File: src/rtl/add_pipe_cla.sv
// Pipelined carry-lookahead adder/subtractor: one BLK-bit CLA slice per stage,
// registered inter-slice carry, valid/ready handshake with whole-pipe stall.
module add_pipe_cla #(
    parameter int WIDTH = 32,
    parameter int BLK   = 8,
    parameter int TAG_W = 5
) (
    input  logic             clk,
    input  logic             rst,
    input  logic             in_valid,
    output logic             in_ready,
    input  logic [WIDTH-1:0] a,
    input  logic [WIDTH-1:0] b,
    input  logic             op,
    input  logic [TAG_W-1:0] tag_in,
    output logic             out_valid,
    input  logic             out_ready,
    output logic [WIDTH-1:0] sum,
    output logic             cout,
    output logic             ovf,
    output logic             zero,
    output logic [TAG_W-1:0] tag_out
);

    localparam int NBLK = WIDTH / BLK;

    // Returns {carry into slice MSB, slice carry-out, slice sum}; carries are
    // flattened sum-of-products so nothing ripples inside the slice.
    function automatic logic [BLK+1:0] cla(input logic [BLK-1:0] x,
                                            input logic [BLK-1:0] y,
                                            input logic cin);
        logic [BLK-1:0] g, p;
        logic [BLK:0]   c;
        logic           t, prod;
        g    = x & y;
        p    = x | y;
        c[0] = cin;
        for (int unsigned i = 0; i < BLK; i++) begin
            t = cin;
            for (int unsigned m = 0; m <= i; m++) t = t & p[m];
            for (int unsigned j = 0; j <= i; j++) begin
                prod = g[j];
                for (int unsigned m = j + 1; m <= i; m++) prod = prod & p[m];
                t = t | prod;
            end
            c[i+1] = t;
        end
        return {c[BLK-1], c[BLK], x ^ y ^ c[BLK-1:0]};
    endfunction

    logic [NBLK-1:0]  v_r, c_r, z_r;
    logic [WIDTH-1:0] a_r [NBLK];
    logic [WIDTH-1:0] b_r [NBLK];
    logic [WIDTH-1:0] s_r [NBLK];
    logic [TAG_W-1:0] t_r [NBLK];
    logic             ovf_r;

    logic [NBLK-1:0]  src_v, src_c, src_z, nxt_z, sl_cout, sl_cmsb;
    logic [WIDTH-1:0] src_a [NBLK];
    logic [WIDTH-1:0] src_b [NBLK];
    logic [WIDTH-1:0] src_s [NBLK];
    logic [WIDTH-1:0] nxt_s [NBLK];
    logic [TAG_W-1:0] src_t [NBLK];
    logic [BLK-1:0]   sl_sum [NBLK];
    logic             adv;

    assign adv      = !v_r[NBLK-1] | out_ready;
    assign in_ready = adv;

    always_comb begin
        src_v[0] = in_valid;
        src_c[0] = op;
        src_a[0] = a;
        src_b[0] = op ? ~b : b;
        src_s[0] = '0;
        src_z[0] = 1'b1;
        src_t[0] = tag_in;
        for (int unsigned k = 1; k < NBLK; k++) begin
            src_v[k] = v_r[k-1];
            src_c[k] = c_r[k-1];
            src_a[k] = a_r[k-1];
            src_b[k] = b_r[k-1];
            src_s[k] = s_r[k-1];
            src_z[k] = z_r[k-1];
            src_t[k] = t_r[k-1];
        end
        for (int unsigned k = 0; k < NBLK; k++) begin
            {sl_cmsb[k], sl_cout[k], sl_sum[k]} =
                cla(src_a[k][k*BLK +: BLK], src_b[k][k*BLK +: BLK], src_c[k]);
            nxt_s[k]                = src_s[k];
            nxt_s[k][k*BLK +: BLK]  = sl_sum[k];
            nxt_z[k]                = src_z[k] & (sl_sum[k] == '0);
        end
    end

    // Only valids and the output stage are reset; other data is don't-care while invalid.
    always_ff @(posedge clk) begin
        if (rst) begin
            v_r           <= '0;
            c_r[NBLK-1]   <= 1'b0;
            z_r[NBLK-1]   <= 1'b0;
            s_r[NBLK-1]   <= '0;
            t_r[NBLK-1]   <= '0;
            ovf_r         <= 1'b0;
        end else if (adv) begin
            v_r   <= src_v;
            c_r   <= sl_cout;
            z_r   <= nxt_z;
            ovf_r <= sl_cmsb[NBLK-1] ^ sl_cout[NBLK-1];
            for (int unsigned k = 0; k < NBLK; k++) begin
                a_r[k] <= src_a[k];
                b_r[k] <= src_b[k];
                s_r[k] <= nxt_s[k];
                t_r[k] <= src_t[k];
            end
        end
    end

    assign out_valid = v_r[NBLK-1];
    assign sum       = s_r[NBLK-1];
    assign cout      = c_r[NBLK-1];
    assign ovf       = ovf_r;
    assign zero      = z_r[NBLK-1];
    assign tag_out   = t_r[NBLK-1];

endmodule

File: config.mk
export PLATFORM = ihp-sg13g2
export DESIGN_NAME = add_pipe_cla
export DESIGN_NICKNAME = d
export VERILOG_FILES = /design/src/rtl/add_pipe_cla.sv
export SDC_FILE = /design/constraint.sdc
export NUM_CORES = 1
export LEC_CHECK = 0
export BUFFER_PORTS_ARGS = -buffer_cell sg13g2_buf_2
export CORE_MARGIN = 18
export CORE_UTILIZATION = 50
export DETAILED_ROUTE_END_ITERATION = 8
export GPL_TIMING_DRIVEN = 1
export PLACE_DENSITY_LB_ADDON = 0.15
export SLEW_MARGIN = 0
export SYNTH_ARGS = -nofsm -noshare
export SYNTH_HDL_FRONTEND = slang
export SYNTH_SLANG_ARGS = --single-unit
File: constraint.sdc
create_clock -name clk -period 2.05 [get_ports clk]
set_clock_uncertainty 0.1 [all_clocks]
set_input_delay 0.3075 -clock clk [delete_from_list [all_inputs] [get_ports clk]]
set_output_delay 0.3075 -clock clk [all_outputs]
set_load 0.02 [all_outputs]
**After elaboration in Yosys (flattened, before gate mapping)**

Memory sizes are Yosys's and may differ from the RTL's.
Cells that the tools add are included.

- Register bits after elaboration: 13
- Bits in latches: 0
- Bits in writable memories: 404
- ROM bits: 0
- Input port bits: 74
- Output and inout port bits: 42
- Logic and storage cells: 337
- Memories: 4

Memory list:

| memory | words | width | read ports | clocked after memory_dff | write ports | line | source |
|---|---|---|---|---|---|---|---|
| a_r | 4 | 32 | 3 | 0 | 4 | 52 | `logic [WIDTH-1:0] a_r [NBLK];` |
| b_r | 4 | 32 | 3 | 0 | 4 | 53 | `logic [WIDTH-1:0] b_r [NBLK];` |
| s_r | 4 | 32 | 4 | 0 | 4 | 54 | `logic [WIDTH-1:0] s_r [NBLK];` |
| t_r | 4 | 5 | 4 | 0 | 4 | 55 | `logic [TAG_W-1:0] t_r [NBLK];` |

- $add $sub $neg: 0
- Multiply operators: 0
- Divide/modulo/power cells: 0
- Magnitude comparators: 0
- Equality and inequality tests: 0
- Shifts and indexed selects: 0
- Muxes and demuxes: 8
- Bitwise operators: 313
- Reductions and logical operators: 6

Operators by type and width:

| operator | count |
|---|---|
| AND 1 bit | 147 |
| bitwise OR 1 bit | 147 |
| two-way mux 32 bit | 2 |
| XOR 8 bit | 8 |
| AND 8 bit | 4 |
| zero test 8 bit | 4 |
| NOT 32 bit | 1 |
| bitwise OR 8 bit | 4 |
| two-way mux 1 bit | 5 |
| two-way mux 5 bit | 1 |
| AND reduction 2 bit | 1 |
| zero test 1 bit | 1 |
| NOT 1 bit | 1 |
| XOR 1 bit | 1 |

**Depth between registers and ports, before layout**

Gate-level depths: netlist (run 1).

- Depth in word-level cells: 19
- Depth in mapped cells: 10
- Mapped depth without buffers: 8

**Worst setup path before layout (run 1)**

No wires, ideal clock.

- Path type: input port to flip-flop
- Start: input b[2]
- End: register z_r[0]
- Setup time: 117 ps
- Data arrival time: 1399 ps
- Slack: 434 ps
- Stages on the path: 10
- Path buffers: 2
- Cells stage by stage: buf_4 > and2_1 > a22oi_1 > nor4_1 > nor4_2 > buf_8 > o21ai_1 > a21oi_2 > nor4_2 > a21o_1

- Word-level cells in the longest chain between the ends: 17

Ends and longest elaborated chain:

| item | line | source |
|---|---|---|
| start, declared | 13 | `input logic [WIDTH-1:0] b,` |
| NOT 32 bit | 74 | `src_b[0] = op ? ~b : b;` |
| two-way mux 32 bit (*) | 74 |  |
| bitwise OR 8 bit | 36 | `p = x \| y;` |
| AND 1 bit (on tied branches) (5 in a row) | 40, 43 |  |
| bitwise OR 1 bit (7 in a row) | 44 | `t = t \| prod;` |
| XOR 8 bit (*) | 48 | `return {c[BLK-1], c[BLK], x ^ y ^ c[BLK-1:0]};` |
| zero test 8 bit (*) | 92 | `nxt_z[k] = src_z[k] & (sl_sum[k] == '0);` |
| end signal, assigned | 108 | `z_r <= nxt_z;` |
| end, declared | 51 | `logic [NBLK-1:0] v_r, c_r, z_r;` |

Mark *: on every way between the ends. The rest lies on a longest branch, timed or not.
A chain may end at the register's enable or synchronous reset.

**Worst setup path after layout (run 1)**

- Start: register v_r[3]
- End: output in_ready

- Word-level cells in the longest chain between the ends: 2

Ends and longest elaborated chain:

| item | line | source |
|---|---|---|
| start, declared | 51 |  |
| start signal, assigned | 106 | `v_r <= src_v;` |
| zero test 1 bit | 67 | `assign adv = !v_r[NBLK-1] \| out_ready;` |
| bitwise OR 1 bit | 67 |  |
| end, declared | 11 | `output logic in_ready,` |

Every way passes these cells.

==> qor.yml, run 1 <==
core_area_mm2: 0.0375
cp_max_fo: 8
switchingPower_mw: 2.41
grt_use_total_pct: 7.36
r2r_end: "z_r[2]"
total_power_mw: 12.1
leakage_nw: 1050
first_pass_iters: 4
place.gp.congestion: 0.517
drc: 0
min_path_type: "input pin to flop"
synth_cells: 1029
row_count: 51
clk_pin_slew_worst_paths_ns: 0.03
worstPathBufferInverterCount: 4
final_max_slew_viol_count: 0
drive_gt1_share_pct: 12.2
synthTopCellsByArea: "dfrbpq_1 (54%), mux2_1 (10%), nand2_1 (5.9%)"
die-area_mm2: 0.0534
cts_tree: "done"
cts_root_buf: "buf_8"
clkSinkCount: 209
portBuffers: 115
grt_max_degree: 9
worstPathRequired_ns: 1.64
avgSynthCellArea_um2: 18.5
syn_area_mm2: 0.0190
taps: 0
placed_area_mm2: 0.0214
tns_ns: 0
clk_latency_ns: 0.30
areaGrowthSynthToFinish_pct: 20.3
cp_slowest_cell: "nor2b_1"
crit_top_cell: "buf_1"
fanout_violations: 0
antenna_cells: 0
grt_pass1_wl_um: 48300
vias: 7332
p_comb_share_pct: 14.6
antenna_found_initial: 0
holdWs_ns: 0.0701
worst_slack_ns: 0.266
path_class: "flop to output pin"
fillers: 1951
fin_nets: 1462
die_y_um: 231
worst_slew_pin_slew_ns: 0.307
maxCapViolations: 0
power.density_mw_per_mm2: 528
hold_viol: 0
regToRegStartpoint: "b_r[1][16]"
fmax_mhz: 560
wirelength_um: 29700
worstSetupStartpointType: "flop"
fin_crit_sh_pct: 87.0
pwr-share-seq_pct: 57.4
ys_ff_latch: 209
stdcell_area_mm2: 0.0229
h-tree-depth: 2
die_w_um: 231
wl_per_cell_um: 21.4
report.final.setup_viol: 0
vias_per_cell: 5.28
grt_overflow_total: 0
crit_path_start: "v_r[3]"
path_delay_family: "buffers and inverters"
clockBufferDepth: 3
slew_headroom_pct: 87.8
p_clk_share_pct: 27.9
crit_path_end: "in_ready"
cp.depth: 5
ios: 116
post-cts-setup-buffer-count: 0
ir_drop_mv: 10.1
yosys_warnings: 1
cts_buffers: 32
synth_top_area_share_pct: 53.8
rsz0062_at_grt: "no"
place_hpwl_um: 23400
period_needed_ns: 1.78
sw_frac_of_total_pct: 20.0
start_util_pct: 50.8
r2r_cells: 8
ant_nets: 0
synth_cell_types: 37
r2r_slack_ns: 0.40
cp-end-kind: "output pin"
cts_hold_buffers: 0
max_stage_delay_ns: 0.25
power.internal_mw: 9.67
cts_resized: 0
status: "complete, no violations"
final_cell_mix: "dfrbpq_1 (209), tiehi (209), nand2_1 (155)"
drtIter0Drc: 303
synth_top_cell_by_area: "dfrbpq_1"
crit_chain: "nor2b_1 > inv_1 > buf_1 > buf_1 > buf_2"
grt_pass1_vias: 7954
ys_seq_area_share_pct: 53.8
cp.arrival_ns: 1.38
dpl_worst_slack_ns: 0.155
-- metrics by stage --
step	std cells	util, %
detailed placement	1354	57.2
finish	1389	61.1
floorplan	1237	-
CTS	1389	61.1
global placement	1354	57.2
global route	1389	61.1
-- worst min path at each step --
stage                          start         end  slack [ns]  depth (start not counted)
after global routing           a[10]  a_r[0][10]        0.03                          3
after CTS                      a[10]  a_r[0][10]        0.05                          3
after floorplan           b_r[0][28]  b_r[0][28]        0.16                          2
after detailed placement  b_r[1][31]  b_r[2][31]        0.17                          2
after global placement    b_r[1][31]  b_r[2][31]        0.17                          2
final                          a[10]  a_r[0][10]        0.07                          3
-- registers in the layout, summed over array words and instances, names as in the netlist --
| register | flops |
|---|---|
| c_r | 4 |
| a_r | 48 |
| v_r | 4 |
| s_r | 80 |
| ovf | 1 |
| z_r | 4 |
| b_r | 48 |
| t_r | 20 |
-- tightest hold or removal path, cell delays in order --
cell,delay (ns)
buf_2,0.06
nand2_1,0.03
o21ai_1,0.03
-- power by group through the flow --
stage	logic, mW	clock network, mW	registers, mW
2_1_floorplan	1.31	0	6.94
3_3_place_gp	1.74	0	6.99
3_5_place_dp	1.77	0	7.00
4_1_cts	1.78	3.44	6.96
5_1_grt	1.98	3.59	7.03
6_report	1.77	3.37	6.94
-- cells by family after synthesis --
kind of cell / share of synthesized area (%)
AOI/OAI and AO/OA: 10.4
buffers and inverters: 4.74
and+or+nand+nor: 13.8
other: 0.0382
xor gates and xnor gates: 6.64
muxes: 10.5
DFF: 53.8
-- cells in the mapped netlist, drive strengths merged --
cell / n
and2: 14
or4: 2
a22oi: 8
buf: 78
o21ai: 92
inv: 25
mux2: 110
tiehi: 1
or3: 2
nand2: 155
or2: 11
nand3: 11
nor4: 12
nor2b: 9
nor3: 22
dfrbpq: 209
a21o: 17
nor2: 45
xnor2: 60
and3: 7
nand4: 4
xor2: 27
nand2b: 15
a21oi: 79
nand3b: 6
a221oi: 8
-- per-layer routing --
metal   vias up  GRT usage (%)  part of all wire, %  wire, µm
Metal5        -              0                    0         0
Metal4        0              0                 0.45       133
Metal3       30           11.9                   44     13100
Metal2     3134           18.2                   55     16400
Metal1     4168              -                    -         -
-- layout make-up --
| type | instances | area, µm² | area share [%] |
|---|---|---|---|
| tie cells | 209 | 1520 | 6.63 |
| flip-flops and latches | 209 | 10200 | 44.8 |
| clock inverters | 1 | 5.44 | 0.0238 |
| clock buffers | 34 | 1430 | 6.26 |
| repair buffers | 195 | 1670 | 7.31 |
| inverters | 25 | 138 | 0.603 |
| multi-input cells | 716 | 7870 | 34.4 |
Note: power is estimated with default switching activity, not from simulation.
==> run 2: changes to the inputs <==
CORE_ASPECT_RATIO = 0.7   (was not set)
CORE_UTILIZATION = 46   (was 50)
==> qor.yml, run 2 (synthesis gave the netlist of run 1 again) <==
first_pass_iters: 4
top_regs: "s_r x80, a_r x48, b_r x48"
fin_crit_sh_pct: 89.7
ant_nets: 0
routed.top_layer: "Metal4"
placed_area_mm2: 0.0214
cp_slowest_cell: "nor2b_1"
power.density_mw_per_mm2: 528
final_max_slew_viol_count: 0
cts_hold_buffers: 0
min_path_type: "input pin to flop"
drtIter0Drc: 226
grt_overflow_total: 0
stdcell_area_mm2: 0.0229
max_stage_delay_ns: 0.29
clkSinkCount: 209
dpl_worst_slack_ns: 0.0770
ios: 116
h-tree-depth: 2
largest_reg_flops: 80
wl_metal3_um: 14700
cts_tree: "done"
wirelength_um: 30200
row_count: 44
final_cell_mix: "dfrbpq_1 (209), tiehi (209), nand2_1 (155)"
vias_per_cell: 5.17
tns_ns: 0
holdWs_ns: 0.0721
cp_max_fo: 7
die_w_um: 279
drc: 0
slew_headroom_pct: 87.2
r2r_slack_ns: 0.35
worst_slew_pin_slew_ns: 0.321
place.gp.congestion: 0.481
hold_viol: 0
grt_use_total_pct: 6.86
cp.arrival_ns: 1.43
postLayoutCoreUtil_pct: 56.8
clockBufferDepth: 3
metal4_length_um: 56
fin_cells: 1391
clk_latency_ns: 0.30
antenna_cells: 0
wl_per_cell_um: 21.7
period_needed_ns: 1.84
cp-end-kind: "output pin"
portBuffers: 115
path_class: "flop to output pin"
wl_metal2_um: 15400
post-cts-setup-buffer-count: 0
core_area_mm2: 0.0403
total_power_mw: 12.1
worst_slack_ns: 0.211
areaGrowthSynthToFinish_pct: 20.3
maxCapViolations: 0
crit_chain: "nor2b_1 > inv_1 > buf_1 > buf_1 > buf_2"
ir_drop_mv: 9.98
die_y_um: 206
cts_root_buf: "buf_8"
taps: 0
grt_pass1_vias: 7801
antenna_found_initial: 0
fmax_mhz: 544
start_util_pct: 47.2
cts_buffers: 32
die-area_mm2: 0.0575
drive_gt1_share_pct: 12.1
fanout_violations: 0
fin_nets: 1464
status: "complete, no violations"
grt_max_degree: 9
vias: 7193
leakage_nw: 1230
rsz0062_at_grt: "no"
grt_pass1_wl_um: 47900
worstPathRequired_ns: 1.64
worstSetupStartpointType: "flop"
clk_pin_slew_worst_paths_ns: 0.03
report.final.setup_viol: 0
crit_top_cell: "buf_1"
largest-register: "s_r"
cts_resized: 0
place_hpwl_um: 23900
placedCellCount: 1356
==> run 2: cell types whose count changed in the layout (fill, tap and decap cells not counted), sizes merged <==
| cell | change |
|---|---|
| buf | +2 |
==> run 2: power breakdown <==
part	internal (mW)	switching, mW
clock network	2.22	1.16
registers	6.58	0.369
logic	0.866	0.901
==> run 2: routing by layer <==
metal	vias to the layer above	track usage (%)
Metal3	14	12.4
Metal4	0	0
Metal1	4164	-
Metal2	3015	15.3
Metal5	-	0
==> run 2: layout make-up <==
type                            count  area (µm²)
Clock inverter                      1        5.44
Fill cell                        2163       17400
Inverter                           25         138
Multi-Input combinational cell    716        7870
Sequential cell                   209       10200
Clock buffer                       34        1430
Timing Repair Buffer              197        1680
Tie cell                          209        1520
==> run 2: final timing paths <==
kind,cells after the start,endpoint,from
hold reg to reg,2,s_r[2][21],s_r[2][21]
setup reg to reg,6,a_r[1][25],v_r[3]
hold / removal,3,a_r[0][13],a[13]
setup / recovery,5,in_ready,v_r[3]
==> run 2: worst max-delay path, delay by kind of cell, from the launching register on <==
family                 cells  cell delay [ns]
buffers and inverters      4             0.66
DFF                        1             0.18
and+or+nand+nor            1             0.29
